--- src/rtl/conv_counter.sv ---
// Conversion counter for the voltmeter back end.
// Fixed mode counts a programmed interval; measure mode counts until the
// synchronised comparator stop arrives, saturating with an overflow flag.
module conv_counter #(
  parameter int unsigned WIDTH       = 16,
  parameter int unsigned SYNC_STAGES = 2
) (
  input  logic             clk_i,
  input  logic             rst_i,
  input  logic             start_i,
  input  logic             mode_i,
  input  logic [WIDTH-1:0] target_i,
  input  logic             stop_i,
  input  logic             abort_i,
  output logic [WIDTH-1:0] count_o,
  output logic [WIDTH-1:0] result_o,
  output logic             busy_o,
  output logic             done_o,
  output logic             ovf_o
);

  typedef enum logic [1:0] {
    IDLE = 2'd0,
    RUN  = 2'd1,
    DONE = 2'd2
  } state_t;

  state_t                 state_q;
  logic [SYNC_STAGES-1:0] sync_q;
  logic                   stop_s;
  logic                   mode_q;
  logic [WIDTH-1:0]       target_q;
  logic [WIDTH-1:0]       count_q;
  logic [WIDTH-1:0]       result_q;
  logic                   busy_q;
  logic                   done_q;
  logic                   ovf_q;

  assign stop_s = sync_q[SYNC_STAGES-1];

  // Stop synchroniser: shifts the comparator level in every cycle, in any state.
  always_ff @(posedge clk_i or posedge rst_i) begin
    if (rst_i) begin
      sync_q <= '0;
    end else begin
      sync_q[0] <= stop_i;
      for (int unsigned i = 1; i < SYNC_STAGES; i++) begin
        sync_q[i] <= sync_q[i-1];
      end
    end
  end

  // Conversion FSM with registered status, count and result.
  always_ff @(posedge clk_i or posedge rst_i) begin
    if (rst_i) begin
      state_q  <= IDLE;
      mode_q   <= 1'b0;
      target_q <= '0;
      count_q  <= '0;
      result_q <= '0;
      busy_q   <= 1'b0;
      done_q   <= 1'b0;
      ovf_q    <= 1'b0;
    end else begin
      done_q <= 1'b0;
      unique case (state_q)
        IDLE: begin
          if (start_i) begin
            state_q  <= RUN;
            mode_q   <= mode_i;
            target_q <= target_i;
            count_q  <= '0;
            ovf_q    <= 1'b0;
            busy_q   <= 1'b1;
          end
        end
        RUN: begin
          if (abort_i) begin
            state_q <= IDLE;
            busy_q  <= 1'b0;
          end else if (!mode_q && (count_q == target_q)) begin
            result_q <= count_q;
            state_q  <= DONE;
            busy_q   <= 1'b0;
            done_q   <= 1'b1;
          end else if (mode_q && stop_s) begin
            result_q <= count_q;
            state_q  <= DONE;
            busy_q   <= 1'b0;
            done_q   <= 1'b1;
          end else if (mode_q && (count_q == '1)) begin
            // Saturate instead of wrapping; a stop on this cycle is handled above.
            ovf_q    <= 1'b1;
            result_q <= '1;
            state_q  <= DONE;
            busy_q   <= 1'b0;
            done_q   <= 1'b1;
          end else begin
            count_q <= count_q + 1'b1;
          end
        end
        DONE: begin
          state_q <= IDLE;
        end
        default: begin
          state_q <= IDLE;
          busy_q  <= 1'b0;
        end
      endcase
    end
  end

  assign count_o  = count_q;
  assign result_o = result_q;
  assign busy_o   = busy_q;
  assign done_o   = done_q;
  assign ovf_o    = ovf_q;

endmodule

--- config.mk ---
export PLATFORM = asap7
export DESIGN_NAME = conv_counter
export DESIGN_NICKNAME = d
export VERILOG_FILES = /design/src/rtl/conv_counter.sv
export SDC_FILE = /design/constraint.sdc
export NUM_CORES = 1
export LEC_CHECK = 0
export BUFFER_PORTS_ARGS = -buffer_cell BUFx2_ASAP7_75t_R
export CORE_MARGIN = 3
export CORE_UTILIZATION = 51
export CORNER = WC
export CTS_CLUSTER_SIZE = 8
export DETAILED_ROUTE_END_ITERATION = 8
export PLACE_DENSITY = 0.78
export SLEW_MARGIN = 40
export SYNTH_ARGS = -nofsm -noshare
export SYNTH_HDL_FRONTEND = slang
export SYNTH_SLANG_ARGS = --single-unit
--- constraint.sdc ---
# times in ps, capacitances in fF
create_clock -name clk_i -period 600 [get_ports clk_i]
set_input_delay 30 -clock clk_i [delete_from_list [all_inputs] [get_ports clk_i]]
set_output_delay 30 -clock clk_i [all_outputs]
set_load 5 [all_outputs]
--- asap7_excerpts/config.mk ---
# Some lines of asap7/config.mk
# A value set with ?= is a default, which the design's own settings replace.
export DONT_USE_CELLS          = *x1p*_ASAP7* *xp*_ASAP7*
export DONT_USE_CELLS          += SDF* ICG*
export IO_PLACER_H             ?= M4
export IO_PLACER_V             ?= M5
export MIN_ROUTING_LAYER       ?= M2
export MIN_CLK_ROUTING_LAYER   ?= M4
export MAX_ROUTING_LAYER       ?= M7
--- asap7_excerpts/tech.lef ---
# Some lines of asap7/lef/asap7_tech_1x_201209.lef
LAYER M2
  TYPE ROUTING ;
  DIRECTION HORIZONTAL ;
  WIDTH 0.018 ;
  PITCH 0.045 0.036 ;
END M2
LAYER M3
  TYPE ROUTING ;
  DIRECTION VERTICAL ;
  PITCH 0.036 ;
  WIDTH 0.018 ;
END M3
LAYER M4
  TYPE ROUTING ;
  DIRECTION HORIZONTAL ;
  PITCH 0.048 ;
  WIDTH 0.024 ;
END M4
LAYER M5
  TYPE ROUTING ;
  DIRECTION VERTICAL ;
  PITCH 0.048 ;
  WIDTH 0.024 ;
END M5
LAYER M6
  TYPE ROUTING ;
  DIRECTION HORIZONTAL ;
  PITCH 0.064 ;
  WIDTH 0.032 ;
END M6
LAYER M7
  TYPE ROUTING ;
  DIRECTION VERTICAL ;
  PITCH 0.064 ;
  WIDTH 0.032 ;
  TYPE ROUTING ;
  DIRECTION VERTICAL ;
END M7
# Some lines of asap7/lef/asap7sc7p5t_28_R_1x_220121a.lef
SITE asap7sc7p5t
  CLASS CORE ;
  SIZE 0.054 BY 0.270 ;
END asap7sc7p5t
--- asap7_excerpts/setRC.tcl ---
# Some lines of asap7/setRC.tcl
# Resistance in kohm and capacitance in fF, per um of wire. Final timing uses extracted values instead.
set_layer_rc -layer M2 -resistance 4.62311E-02 -capacitance 1.84542E-01
set_layer_rc -layer M3 -resistance 3.63251E-02 -capacitance 1.53955E-01
set_layer_rc -layer M4 -resistance 2.03083E-02 -capacitance 1.89434E-01
set_layer_rc -layer M5 -resistance 1.93005E-02 -capacitance 1.71593E-01
set_layer_rc -layer M6 -resistance 1.18619E-02 -capacitance 1.76146E-01
set_layer_rc -layer M7 -resistance 1.25311E-02 -capacitance 1.47030E-01
set_wire_rc -signal -resistance 3.23151E-02 -capacitance 1.73323E-01
set_wire_rc -clock -resistance 5.13971E-02 -capacitance 1.44549E-01
--- asap7_excerpts/cells.lib ---
/* An excerpt, not the whole library; the values are those that the flow read. Cells: for some kinds
   of gate, the type with the most total area after synthesis of the first run. It also covers part
   of the worst setup path after layout of the first run. Some of that path's arcs have their delay
   table, in full. Of an arc's conditions, only those that set its delay on the path are kept.
   Further tables are examples, with their first few index points only. All files have the units and
   conditions of the first. Everything else is left out. */
/* asap7/lib/NLDM/asap7sc7p5t_AO_RVT_SS_nldm_211120.lib.gz */
library (asap7sc7p5t_AO_RVT_SS_nldm_211120) {
  delay_model : table_lookup;
  capacitive_load_unit (1,ff);
  leakage_power_unit : "1pW";
  time_unit : "1ps";
  voltage_unit : "1V";
  nom_temperature : 100;
  nom_voltage : 0.63;
  operating_conditions (PVT_0P63V_100C) {
    process : 1;
    temperature : 100;
    voltage : 0.63;
  }
  lu_table_template (delay_template_7x7_x1) {
    variable_1 : input_net_transition;
    variable_2 : total_output_net_capacitance;
  }
  power_lut_template (power_template_7x7_x1) {
    variable_1 : input_transition_time;
    variable_2 : total_output_net_capacitance;
  }
  cell (AO21x2_ASAP7_75t_R) {
    area : 0.10206;
    pin (Y) {
      direction : output;
      function : "(A1 * A2) + (B)";
      timing () {
        related_pin : "A1";
        timing_sense : positive_unate;
        timing_type : combinational;
        cell_fall (delay_template_7x7_x1) {
          index_1 ("5, 10, 20, 40, 80, 160, 320");
          index_2 ("1.44, 2.88, 5.76, 11.52, 23.04, 46.08, 92.16");
          values ( \
            "36.7814, 42.1125, 50.8241, 65.9798, 94.4474, 150.405, 261.918", \
            "38.3347, 43.5485, 52.314, 67.4405, 95.9161, 151.915, 263.329", \
            "40.9949, 46.3296, 55.0408, 70.2139, 98.6804, 154.648, 266.169", \
            "47.3622, 52.8475, 61.3008, 76.736, 105.008, 161.153, 272.531", \
            "58.1453, 63.6207, 72.4629, 87.641, 116.129, 172.059, 283.592", \
            "72.9078, 78.7103, 87.9028, 103.447, 132.026, 188.08, 299.493", \
            "92.5833, 98.9202, 108.694, 124.735, 153.721, 209.833, 321.661" \
          );
        }
      }
    }
    pin (A1) {
      direction : input;
      capacitance : 0.514953;
      rise_capacitance : 0.514953;
      fall_capacitance : 0.508024;
    }
    pin (A2) {
      direction : input;
      capacitance : 0.529686;
      rise_capacitance : 0.529686;
      fall_capacitance : 0.529582;
    }
    pin (B) {
      direction : input;
      capacitance : 0.530288;
      rise_capacitance : 0.526534;
      fall_capacitance : 0.530288;
    }
  }
  cell (AOI22x1_ASAP7_75t_R) {
    area : 0.1458;
    leakage_power () {
      value : 2312.98;
    }
    pin (Y) {
      direction : output;
      function : "(!A1 * !B1) + (!A1 * !B2) + (!A2 * !B1) + (!A2 * !B2)";
      internal_power () {
        related_pin : "B2";
        when : "(!A1 * !A2 * B1)";
        rise_power (power_template_7x7_x1) {
          index_1 ("5, 10");
          index_2 ("0.72, 1.44, 2.88");
          values ( \
            "0.330199, 0.332361, 0.334145", \
            "0.325626, 0.328501, 0.331945" \
          );
        }
      }
    }
    pin (A1) {
      direction : input;
      capacitance : 0.987656;
      rise_capacitance : 0.987656;
      fall_capacitance : 0.974567;
    }
    pin (A2) {
      direction : input;
      capacitance : 1.12209;
      rise_capacitance : 1.12209;
      fall_capacitance : 1.12164;
    }
    pin (B1) {
      direction : input;
      capacitance : 0.901128;
      rise_capacitance : 0.901128;
      fall_capacitance : 0.89825;
    }
    pin (B2) {
      direction : input;
      capacitance : 1.03835;
      rise_capacitance : 1.02874;
      fall_capacitance : 1.03835;
    }
  }
}
/* asap7/lib/NLDM/asap7sc7p5t_OA_RVT_SS_nldm_211120.lib.gz */
library (asap7sc7p5t_OA_RVT_SS_nldm_211120) {
  lu_table_template (delay_template_7x7_x1) {
    variable_1 : input_net_transition;
    variable_2 : total_output_net_capacitance;
  }
  cell (OAI21x1_ASAP7_75t_R) {
    area : 0.11664;
    pin (Y) {
      direction : output;
      function : "(!A1 * !A2) + (!B)";
      timing () {
        related_pin : "B";
        timing_sense : negative_unate;
        timing_type : combinational;
        when : "(!A1 * A2)";
        cell_rise (delay_template_7x7_x1) {
          index_1 ("5, 10, 20, 40, 80, 160, 320");
          index_2 ("0.72, 1.44, 2.88, 5.76, 11.52, 23.04, 46.08");
          values ( \
            "8.19309, 10.6471, 15.4318, 24.8415, 43.4322, 80.3532, 154.138", \
            "10.0021, 12.4443, 17.2734, 26.6699, 45.2691, 82.1106, 155.905", \
            "13.127, 16.0985, 20.9088, 30.3401, 48.9148, 85.7386, 159.617", \
            "17.3281, 21.4782, 27.9025, 37.7898, 56.5249, 93.3597, 166.807", \
            "22.5273, 28.4069, 37.5461, 51.2348, 71.7405, 108.416, 181.954", \
            "29.4795, 37.3772, 49.853, 68.9782, 97.3954, 139.059, 212.137", \
            "37.8437, 48.1842, 65.2948, 91.8773, 131.752, 189.849, 273.82" \
          );
        }
      }
    }
    pin (A1) {
      direction : input;
      capacitance : 1.02824;
      rise_capacitance : 1.02824;
      fall_capacitance : 1.01848;
    }
    pin (A2) {
      direction : input;
      capacitance : 0.874367;
      rise_capacitance : 0.874367;
      fall_capacitance : 0.872499;
    }
    pin (B) {
      direction : input;
      capacitance : 1.16756;
      rise_capacitance : 1.16664;
      fall_capacitance : 1.16756;
    }
  }
}
/* asap7/lib/NLDM/asap7sc7p5t_SEQ_RVT_SS_nldm_220123.lib */
library (asap7sc7p5t_SEQ_RVT_SS_nldm_220123) {
  power_lut_template (passive_power_template_7x1) {
    variable_1 : input_transition_time;
  }
  cell (DFFASRHQNx1_ASAP7_75t_R) {
    area : 0.37908;
    leakage_power () {
      value : 4004.39;
    }
    pin (QN) {
      direction : output;
      function : "IQN";
    }
    pin (CLK) {
      direction : input;
      capacitance : 0.433982;
      rise_capacitance : 0.433982;
      fall_capacitance : 0.433396;
      internal_power () {
        when : "(!D * !RESETN * !SETN * !QN)";
        rise_power (passive_power_template_7x1) {
          index_1 ("5, 10, 20");
          values ( \
            "0.212268, 0.210696, 0.208206" \
          );
        }
      }
    }
    pin (D) {
      direction : input;
      capacitance : 0.527811;
      rise_capacitance : 0.527811;
      fall_capacitance : 0.521693;
    }
    pin (RESETN) {
      direction : input;
      capacitance : 0.704025;
      rise_capacitance : 0.704025;
      fall_capacitance : 0.701066;
    }
    pin (SETN) {
      direction : input;
      capacitance : 1.02641;
      rise_capacitance : 1.02641;
      fall_capacitance : 1.0259;
    }
    ff (IQN,IQNN) {
      clear : "!SETN";
      clocked_on : "CLK";
      next_state : "!D";
      preset : "!RESETN";
    }
  }
}
/* asap7/lib/NLDM/asap7sc7p5t_SIMPLE_RVT_SS_nldm_211120.lib.gz */
library (asap7sc7p5t_SIMPLE_RVT_SS_nldm_211120) {
  cell (XOR2x2_ASAP7_75t_R) {
    area : 0.16038;
    leakage_power () {
      value : 3291.53;
    }
    pin (Y) {
      direction : output;
      function : "(A * !B) + (!A * B)";
    }
    pin (A) {
      direction : input;
      capacitance : 0.847255;
      rise_capacitance : 0.783507;
      fall_capacitance : 0.847255;
    }
    pin (B) {
      direction : input;
      capacitance : 0.901156;
      rise_capacitance : 0.901156;
      fall_capacitance : 0.893152;
    }
  }
}
---- Word level (Yosys, flattened, before mapping) ----
Index checks and enable logic that the tools add are counted.
operators by class
  add/subtract/negate cells ............... 1
  equality and inequality tests ........... 11
  mux-type cells .......................... 32
  bitwise operators ....................... 2
  reductions and logical operators ........ 13
operators by type and width
  cell                                                                   number
  16-bit 2-to-1 mux                                                      8
  16-bit one-hot mux with 2 select lines                                 1
  16-bit by 1-bit adder with 16-bit output, second input constant        1
  16-bit equality test                                                   1
  16-bit equality test, second input constant                            1
  1-bit 2-to-1 mux                                                       15
  2-bit inequality test, second input constant                           6
  6-bit AND reduction                                                    2
  2-bit 2-to-1 mux                                                       5
  3-bit AND reduction                                                    2
  5-bit inequality test, second input constant                           1
  2-bit one-hot mux with 2 select lines                                  1
  2-bit AND reduction                                                    2
  1-bit logical AND                                                      3
  1-bit one-hot mux with 3 select lines                                  1
  3-bit nonzero test                                                     1
  2-bit by 1-bit equality test with 1-bit output, second input constant  1
  2-bit equality test, second input constant                             1
  2-bit zero test                                                        1
  1-bit inverter                                                         2
  1-bit one-hot mux with 2 select lines                                  1
  2-bit nonzero test                                                     1
  1-bit zero test                                                        1
storage, ports and cells
  bits in registers ....................... 56
  input bits .............................. 22
  output and inout bits ................... 35
  logic and storage cells ................. 68

---- Logic depth before layout (Yosys ltp) ----
Gate-level depths: netlist of the first run.
  depth in word-level cells ............... 7
  gate-level depth with buffers ........... 10
  gate-level depth less buffers ........... 7

---- Worst setup path before layout of the first run ----
Ideal clock, no wire load.
  path type ............................... register to register
  from .................................... register count_q[4], in the netlist count_o[4]
  to ...................................... register count_q[11], in the netlist count_o[11]
  library setup time ...................... 37.5 ps
  arrival ................................. 585.9 ps
  required time ........................... 562.5 ps
  path slack .............................. -23.4 ps
  cell stages (with the launch flop) ...... 9
  path buffers ............................ 1
  clock period less this slack ............ 623.4 ps
  cells stage by stage .................... DFFASRHQNx1 OR5x1 OR5x1 OR5x1 OA211x2 AO21x2 BUFx12f AO21x1 OAI21x1
between the ends
  longest elaborated chain between the ends .. 6
RTL lines
  element                                   RTL line  RTL
  start: declaration                        33        logic [WIDTH-1:0] count_q;
  start signal: assignment                  99        count_q <= count_q + 1'b1;
  16-bit by 1-bit adder with 16-bit output  99
  16-bit 2-to-1 mux                         91        end else if (mode_q && (count_q == '1)) begin
  16-bit 2-to-1 mux                         86        end else if (mode_q && stop_s) begin
  16-bit 2-to-1 mux                         81        end else if (!mode_q && (count_q == target_q)) begin
  16-bit 2-to-1 mux                         78        if (abort_i) begin
  16-bit one-hot mux with 2 select lines    66        unique case (state_q)
Parallel ways exist; a longest one is shown, timed or not. The select of a mux whose other input is x is not followed.
A chain may end at the register's enable or synchronous reset.

---- Final worst setup path of the first run ----
  from .................................... register count_q[3], in the netlist count_o[3]
  to ...................................... register count_q[15], in the netlist count_o[15]
Same word-level chain as after synthesis.

---- Cells and area after synthesis of the first run, for the excerpt's cell types ----
instances and area
  library cell      number  total area (um2)
  DFFASRHQNx1       56      21.228
  AOI22x1           16      2.333
  XOR2x2            13      2.085
  OAI21x1           8       0.933
  AO21x2            7       0.714
  other types (26)  166     13.968
  total             266     41.261

---- Slew, load and delay along the final worst setup path of the first run ----
With extracted wires. A load is pins plus wire; the timer also models wire resistance, so a delay can differ from the table's value at that load.
launch
  path type ............................... register to register
  launch clock arrival .................... 90.7 ps
arc by arc
  library cell  arc        edges         wire delay to the input (ps)  input slew (ps)  fanout  load capacitance (fF)  cell delay (ps)
  DFFASRHQNx1   CLK to QN  rise to fall  0.0                           83.2             2       1.13                   109.8
  OR5x1         D to Y     fall to fall  0.1                           40.2             2       1.51                   83.5
  OR5x1         E to Y     fall to fall  0.2                           34.8             2       1.52                   83.6
  OR5x1         C to Y     fall to fall  0.2                           35.9             3       1.70                   81.9
  OA211x2       B to Y     fall to fall  0.1                           37.7             2       1.32                   63.2
  AO21x2        A1 to Y    fall to fall  0.2                           23.4             7       6.46                   57.6
  BUFx6f        A to Y     fall to fall  0.8                           44.2             5       4.10                   38.0
  OAI21x1       B to Y     fall to rise  0.6                           15.6             1       0.63                   11.4
  AO21x2        A1 to Y    rise to rise  0.0                           41.7             1       0.60                   35.0
end of the path
  arrival ................................. 656.8 ps
  required time ........................... 664.1 ps
  path slack .............................. 7.3 ps

==> results.toml, run 1 <==
[outcome]
outcome = "completed"

[synthesis]
synth_area_leaders = "DFFASRHQNx1 (51%), AOI22x1 (5.7%), XOR2x2 (5.1%)"
avgSynthCellArea_um2 = 0.1551
ys_ff_latch = 56
syn-cell-area_um2 = 41.26
synth_top_area_share = 0.5145
syn_inst = 266
synth_seq_area_share = 0.5145
synth_cell_types = 31
yosysTopAreaCell = "DFFASRHQNx1"
yosysWarnings = 1

[place]
gp_congestion = 0.5140
port-buffer-count = 56
dp_hpwl_um = 695.3

[clock_network]
cts_buffers = 5
clkSlewWorstSetupHoldPaths_ps = 83
htreeDepth = 2
clk_latency_ps = 91
cts_tree = "done"
clkSinkCount = 56
cts_buffer_depth = 2
cts-root-buf = "BUFx2"

[cells_and_area]
fin_util = 0.7114
area_delta_synth_final_pct = 33.53
layout_common_cells = "BUFx2 (121), DFFASRHQNx1 (56), TIEHIx1 (56)"
final_common_cell = "BUFx2"
layout-drive-gt1-share = 0.4414
nets = 465
n_antenna_cell = 0

[critical_path]
cp-end-kind = "register"
worst_r2r_path_depth = 8
crit_required_ps = 664
rrSetupSlack_ps = 7
reg2reg_from = "count_o[3]"
crit_type = "register to register"
crit_fanout = 7
crit_end = "count_o[15]"
arrival_ps = 657
reg2reg_to = "count_o[15]"
critPathLaunch = "count_o[3]"
start_kind = "register"

[sta]
min_period_ps = 592.7
min_period_over_period = 0.9879
setup_viol = 0
clock_skew_ps = 12.03
worst_pin_slew_ps = 164.4
finalHoldViolCount = 0
final_max_slew_viol_count = 0
slew_headroom = 0.4863
fmax_mhz = 1687
fin_hold_ws_ps = 7.451
rsz0062_at_grt = "true"

[floorplan]
die_h_um = 14.99
row_count = 32
ios = 57
dieArea_um2 = 224.8
die_w_um = 14.99
start_util = 0.5328
coreArea_um2 = 77.45

[power]
power_uw = 358.8
powerDensity_nw_per_um2 = 6511
p_leak_nw = 550.5
ir_worst_vdd_v = 0.002121

[routing]
wl_m4_um = 123
routed.top_layer = "M5"
num_vias = 3015
ant_nets = 0
first_pass_iters = 4
post_drt_wl_per_cell_um = 1.817
routed_wirelength_um = 923
drc = 0
m3WireLength_um = 450
route.layer.m2.wl_um = 303
drtIter0Drc = 65
viasPerCell = 5.935

[grt]
grt_pass1_wl_mm = 1.423
grt_pass1_vias = 2876
grt-ovfl-total = 0
grt_usage = 0.04838
grt_max_degree = 57

[run]
maxCapViolations = 0

[worst_hold_path]
hold_path.startpoint = "target_i[1]"
hold_class = "input port to register"
-- state kept, by name, summed over array words and instances (netlist names) --
register and count:
done_o 1, result_o 16, target_q 16, ovf_o 1, count_o 16, mode_q 1
state_q 2, busy_o 1, sync_q 2
-- synthesized netlist by cell type --
cell type and instances:
AND2x2 5, AND3x1 8, AND4x1 4, AO21x1 7, AO21x2 7, AO222x2 1, AO32x1 2, AOI211x1 1
AOI21x1 1, AOI22x1 16, BUFx12f 1, BUFx2 9, BUFx3 1, BUFx4f 1, BUFx6f 1, DFFASRHQNx1 56
INVx1 44, NAND2x1 22, NAND3x1 1, NOR2x1 5, OA211x2 1, OA21x2 19, OAI21x1 8, OAI22x1 3
OR2x2 10, OR3x1 6, OR4x1 5, OR5x1 4, TIEHIx1 1, XNOR2x2 3, XOR2x2 13
-- final cells by class --
type | instances | area (um2)
fillers | 393 | 22.35
tie cells | 56 | 2.449
well taps | 64 | 1.866
clock inverters | 3 | 0.2770
repair buffers | 128 | 10.15
clock buffers | 5 | 0.3645
multi-input cells | 152 | 16.80
flip-flops and latches | 56 | 21.23
inverters | 44 | 1.968
-- logic make-up (layout without fill, tap and decap cells) --
group,Yosys count,after routing,synth area share
buf+inv,57,180,0.07739
simple gates,70,70,0.1562
compound gates,66,66,0.1887
xor+xnor,16,16,0.06219
other cells,1,56,0.001060
flops,56,56,0.5145
-- stage by stage --
step	instance area [um2]	instances	setup TNS, ps	setup slack, ps
after floorplan	43.87	321	-156.1	-21.93
after global placement	49.91	448	0	17.02
after detailed placement	49.94	448	0	11.28
after CTS	53.57	496	0	3.401
after global routing	55.10	508	-9.337	-3.199
final	55.10	508	0	7.287
-- report_power, final --
part | total (mW) | switching [mW] | internal, mW
clock | 0.0376 | 0.0282 | 0.00938
combinational | 0.178 | 0.0942 | 0.0835
sequential | 0.143 | 0.0234 | 0.120
-- how the worst min path moves through the flow --
stage	to	slack [ps]	depth (start not counted)
floorplan	sync_q[0]	11	0
global placement	sync_q[0]	37	1
detailed placement	sync_q[0]	37	1
CTS	mode_q	0.8	4
global route	target_q[0]	2	4
finish	target_q[1]	7	4
-- routing by layer --
metal  global-route usage  vias up
M1                      -     1176
M2                0.09389     1625
M3                0.09581      175
M4                0.02962       39
M5                0.01706        0
M6                      0        0
M7                      0        -
-- critical path, stage by stage (launching register included) --
cell and delay, ps:
DFFASRHQNx1 110, OR5x1 83, OR5x1 84, OR5x1 82
OA211x2 63, AO21x2 58, BUFx6f 38, OAI21x1 11
AO21x2 35
-- what timing repair did --
item,in CTS,in global routing
gates cloned,0,2
resized for setup,2,3
endpoints found under the setup margin,6,22
setup buffers,1,5
endpoints found under the hold margin,75,17
hold buffers,39,3
pin swaps,1,8
Power figures use the tool's default switching activity.
==> run 2: changes to the inputs <==
--- a/config.mk
+++ b/config.mk
@@ -7,11 +7,11 @@
 export LEC_CHECK = 0
 export BUFFER_PORTS_ARGS = -buffer_cell BUFx2_ASAP7_75t_R
 export CORE_MARGIN = 3
-export CORE_UTILIZATION = 51
+export CORE_UTILIZATION = 50
 export CORNER = WC
 export CTS_CLUSTER_SIZE = 8
 export DETAILED_ROUTE_END_ITERATION = 8
-export PLACE_DENSITY = 0.78
+export PLACE_DENSITY = 0.77
 export SLEW_MARGIN = 40
 export SYNTH_ARGS = -nofsm -noshare
 export SYNTH_HDL_FRONTEND = slang
==> run 2 against run 1 <==
Critical path depth increased by 1; total power is 0.86% higher; via count is 0.36% higher; first-iteration DRC count grew 34%; final cell count grew 0.59%; register-to-register slack gained 4 ps; combinational power is essentially flat; sequential power is essentially flat; clock-buffer cell count rose by 3; fmax rose by 0.71%; worst hold slack better by 3.5 ps; largest power group unchanged.
==> results.toml, run 2 (synthesized netlist as in run 1, its figures left out) <==
[cells_and_area]
final_common_cell = "BUFx2"
area_delta_synth_final_pct = 34.28
final_area_um2 = 55.40
n_antenna_cell = 0
nets = 468
layout-drive-gt1-share = 0.4430
nFillCells = 413
layout_common_cells = "BUFx2 (125), DFFASRHQNx1 (56), TIEHIx1 (56)"

[grt]
grt-ovfl-total = 0
grt_usage = 0.04728
grt_max_degree = 57
grt_pass1_wl_mm = 1.399
grt_pass1_vias = 2747

[clock_network]
cts_tree = "done"
clkSinkCount = 56
cts_buffers = 5
htreeDepth = 2
clkSlewWorstSetupHoldPaths_ps = 69
cts_buffer_depth = 2
cts-root-buf = "BUFx2"
clk_latency_ps = 87

[place]
placed_area_um2 = 50.32
gp_congestion = 0.5521
port-buffer-count = 56
dp_hpwl_um = 702.8

[floorplan]
dieArea_um2 = 227.5
die_h_um = 15.08
ios = 57
start_util = 0.5296
row_count = 32
coreArea_um2 = 77.92
die_w_um = 15.08

[critical_path]
arrival_ps = 643
cp-end-kind = "register"
reg2reg_to = "result_o[2]"
reg2reg_from = "count_o[2]"
crit_fanout = 5
crit_type = "register to register"
worst_r2r_path_depth = 9
crit_required_ps = 655
rrSetupSlack_ps = 11
start_kind = "register"

[power]
ir_worst_vdd_v = 0.001943
p_leak_nw = 556.6
powerDensity_nw_per_um2 = 6531
power_uw = 361.8

[sta]
clock_skew_ps = 10.76
worst_pin_slew_ps = 184.3
tns_ps = 0
fmax_mhz = 1699
slew_headroom = 0.4240
final_max_slew_viol_count = 0
min_period_ps = 588.5
setup_viol = 0
finalHoldViolCount = 0
min_period_over_period = 0.9809

[routing]
post_drt_wl_per_cell_um = 1.812
viasPerCell = 5.922
first_pass_iters = 3
drtIter0Drc = 87
num_vias = 3026
routed_wirelength_um = 926
ant_nets = 0
drc = 0

[worst_hold_path]
hold_path.startpoint = "stop_i"
hold_class = "input port to register"
hold_path_end = "sync_q[0]"
hold_depth = 4

[run]
maxCapViolations = 0

[outcome]
outcome = "completed"
## run 2: final cells by class
class	count	area, um2	share of cell area
clock buffer	8	0.6853	0.01237
inverter	44	1.968	0.03553
timing repair buffer	130	10.32	0.1863
tap	64	1.866	0.03368
multi-input combinational	153	16.88	0.3047
sequential	56	21.23	0.3832
tie	56	2.449	0.04421
## run 2: power by group
group | internal, mW | switching (mW) | leakage [nW]
combinational | 0.0853 | 0.0950 | 416
clock | 0.0136 | 0.0247 | 9.90
sequential | 0.120 | 0.0231 | 131
total | 0.218 | 0.143 | 557
## run 2: per-stage QoR
stage	worst slack (ps)	utilization	instances	hold slack, ps
4_1_cts	5.906	0.6922	500	3.341
5_1_grt	-0.08099	0.7111	511	1.763
2_1_floorplan	-21.93	-	321	11.14
3_3_place_gp	11.35	0.6456	452	36.88
3_5_place_dp	0.7384	0.6458	452	36.97
6_report	11.45	0.7111	511	10.91
## run 2: critical path: stages (launching register included)
cell and delay (ps):
DFFASRHQNx1 115, BUFx3 40, XOR2x2 40, OR4x1 54
OR5x1 63, OR4x1 73, AND3x1 33, OR3x1 63
BUFx10 51, AOI22x1 22
## run 2: layer usage
layer | up-vias | GRT usage | routed length, um
M1 | 1184 | - | -
M2 | 1616 | 0.09820 | 315
M3 | 195 | 0.09193 | 453
M4 | 31 | 0.02362 | 113
M5 | 0 | 0.01699 | 43
M6 | 0 | 0 | 0
M7 | - | 0 | 0
## run 2: repair_timing
action | 4_1_cts | 5_1_grt
hold buffers | 38 | 2
cloned | 0 | 3
endpoints found under the hold margin | 75 | 13
endpoints found under the setup margin | 3 | 21
pin swaps | 0 | 8
resized for setup | 0 | 5
setup buffers | 2 | 4
## run 2: worst max path at each step
stage	start	endpoint	slack, ps	cells after the start
after global placement	count_o[2]	count_o[1]	11	8
after detailed placement	count_o[2]	count_o[1]	0.7	8
after CTS	count_o[2]	count_o[8]	6	8
after global routing	count_o[2]	result_o[1]	-0.08	9
final	count_o[2]	result_o[2]	11	9
after floorplan	count_o[0]	count_o[11]	-22	9
==> run 3: changes to the inputs <==
--- a/config.mk
+++ b/config.mk
@@ -11,7 +11,9 @@
 export CORNER = WC
 export CTS_CLUSTER_SIZE = 8
 export DETAILED_ROUTE_END_ITERATION = 8
+export HOLD_SLACK_MARGIN = 3.0
 export PLACE_DENSITY = 0.77
+export RECOVER_POWER = 25
 export SLEW_MARGIN = 40
 export SYNTH_ARGS = -nofsm -noshare
 export SYNTH_HDL_FRONTEND = slang
==> run 3 against run 2 <==
Sequential share of layout area up 0.24 points; sequential power about the same; fmax about the same; global-route usage unchanged; combinational power about the same; final area down 0.63%; critical path depth unchanged; worst hold slack better by 0.23 ps; register-to-register slack about the same; core utilization down 0.45 points; die area unchanged; total power down 0.15%; largest cell class unchanged.
==> results.toml, run 3 (synthesized netlist as in run 1, its figures left out) <==
[outcome]
outcome = "completed"

[cells_and_area]
layout-drive-gt1-share = 0.4420
final_common_cell = "BUFx2"
n_antenna_cell = 0
nets = 469
nFillCells = 414
layout_common_cells = "BUFx2 (128), DFFASRHQNx1 (56), TIEHIx1 (56)"
area_delta_synth_final_pct = 33.43
fin_util = 0.7066

[power]
intPower_uw = 218.0
ir_worst_vdd_v = 0.001942
p_seq_frac = 0.395
clkPwrFrac = 0.106
power_uw = 361.3
p_leak_nw = 547.1
power.switching_uw = 142.8
sw_frac_of_total = 0.3952
combPwrFrac = 0.499
powerDensity_nw_per_um2 = 6562

[critical_path]
rrSetupSlack_ps = 11
start_kind = "register"
worst-path-buf-inv = 2
worst_r2r_path_depth = 9
cp_slowest_stage_delay_ps = 115
cp-end-kind = "register"
crit_type = "register to register"
reg2reg_from = "count_o[2]"
reg2reg_to = "result_o[2]"
crit_required_ps = 655
crit_fanout = 5
cpMaxStageDelayCell = "DFFASRHQNx1"
worstPathCellList = "BUFx3 > XOR2x2 > OR4x1 > OR5x1 > OR4x1 > AND3x1 > OR3x1 > BUFx10 > AOI22x1"
crit_top_cell = "OR4x1"
critPathTopFamily = "simple AND/OR/NAND/NOR gates"
arrival_ps = 644

[grt]
grt_pass1_wl_mm = 1.399
grt_max_degree = 57
grt_pass1_vias = 2747
grt_usage = 0.04728
grt-ovfl-total = 0

[routing]
drtIter0Drc = 98
routed_wirelength_um = 930
routed.top_layer = "M5"
num_vias = 3057
ant_nets = 0
m3WireLength_um = 454
post_drt_wl_per_cell_um = 1.816
first_pass_iters = 4
route.layer.m2.wl_um = 317
drc = 0
wl_m4_um = 114
viasPerCell = 5.971

[floorplan]
coreArea_um2 = 77.92
start_util = 0.5296
ios = 57
row_count = 32
dieArea_um2 = 227.5
die_w_um = 15.08
die_h_um = 15.08

[worst_hold_path]
hold_path_end = "ovf_o"
hold_depth = 3
hold_class = "input port to register"
hold_path.startpoint = "start_i"

[sta]
worst_pin_slew_ps = 189.5
final_max_slew_viol_count = 0
clock_skew_ps = 10.99
min_period_ps = 589.1
finalHoldViolCount = 0
fmax_mhz = 1698
min_period_over_period = 0.9818
setup_viol = 0
slew_headroom = 0.4078

[clock_network]
clkSinkCount = 56
clkSlewWorstSetupHoldPaths_ps = 72
cts-root-buf = "BUFx2"
clk_latency_ps = 87
cts_buffers = 5
cts_tree = "done"
cts_buffer_depth = 2
htreeDepth = 2

[run]
maxCapViolations = 0

[place]
gp_congestion = 0.5521
dp_hpwl_um = 702.8
port-buffer-count = 56
[run 3: changes by cell type in the layout (fill, tap and decap cells not counted), sizes merged]
cell  previous run  this run
BUF            138       139
[run 3: how the worst max path moves through the flow]
stage          slack [ps]  depth (start not counted)       start           to
3_5_place_dp          0.7                          8  count_o[2]   count_o[1]
6_report               11                          9  count_o[2]  result_o[2]
2_1_floorplan         -22                          9  count_o[0]  count_o[11]
4_1_cts                 6                          8  count_o[2]   count_o[8]
3_3_place_gp           11                          8  count_o[2]   count_o[1]
5_1_grt             -0.08                          9  count_o[2]  result_o[1]
[run 3: power groups by stage]
stage | registers [mW] | clock network [mW] | logic (mW)
4_1_cts | 0.143 | 0.0387 | 0.175
2_1_floorplan | 0.143 | 0 | 0.142
3_3_place_gp | 0.146 | 0 | 0.169
5_1_grt | 0.145 | 0.0415 | 0.190
6_report | 0.143 | 0.0383 | 0.180
3_5_place_dp | 0.146 | 0 | 0.171
[run 3: area by class of cell]
type	instances	area, um2	share of cell area
Clock buffer	8	0.6853	0.01245
Tap cell	64	1.866	0.03390
Tie cell	56	2.449	0.04449
Sequential cell	56	21.23	0.3856
Timing Repair Buffer	131	10.02	0.1819
Multi-Input combinational cell	153	16.88	0.3067
Inverter	44	1.925	0.03496
[run 3: timing repair]
action | 4_1_cts | 5_1_grt
gates cloned | 0 | 3
hold buffers | 38 | 3
endpoints found under the hold margin | 75 | 14
setup buffers | 2 | 4
resized for setup | 0 | 5
setup endpoints to repair | 3 | 21
pin swaps | 0 | 8
[run 3: per-layer routing]
metal,vias to the layer above,global-route usage
M1,1186,-
M2,1637,0.09820
M3,203,0.09193
M4,31,0.02362
M5,0,0.01699
M6,0,0
M7,-,0
[run 3: tightest hold or removal path, cell delays in order]
cell     delay [ps]
BUFx2            22
AND3x1           61
AOI21x1          21
[run 3: per-stage QoR]
stage	setup WS [ps]	std cells	area, um2	setup TNS [ps]	hold slack [ps]
final	10.93	512	55.05	0	11.14
after global routing	-0.08099	512	55.05	-0.08099	6.391
after CTS	5.906	500	53.93	0	3.341
after detailed placement	0.7384	452	50.32	0	36.97
after global placement	11.35	452	50.30	0	36.88
after floorplan	-21.93	321	43.87	-156.1	11.14
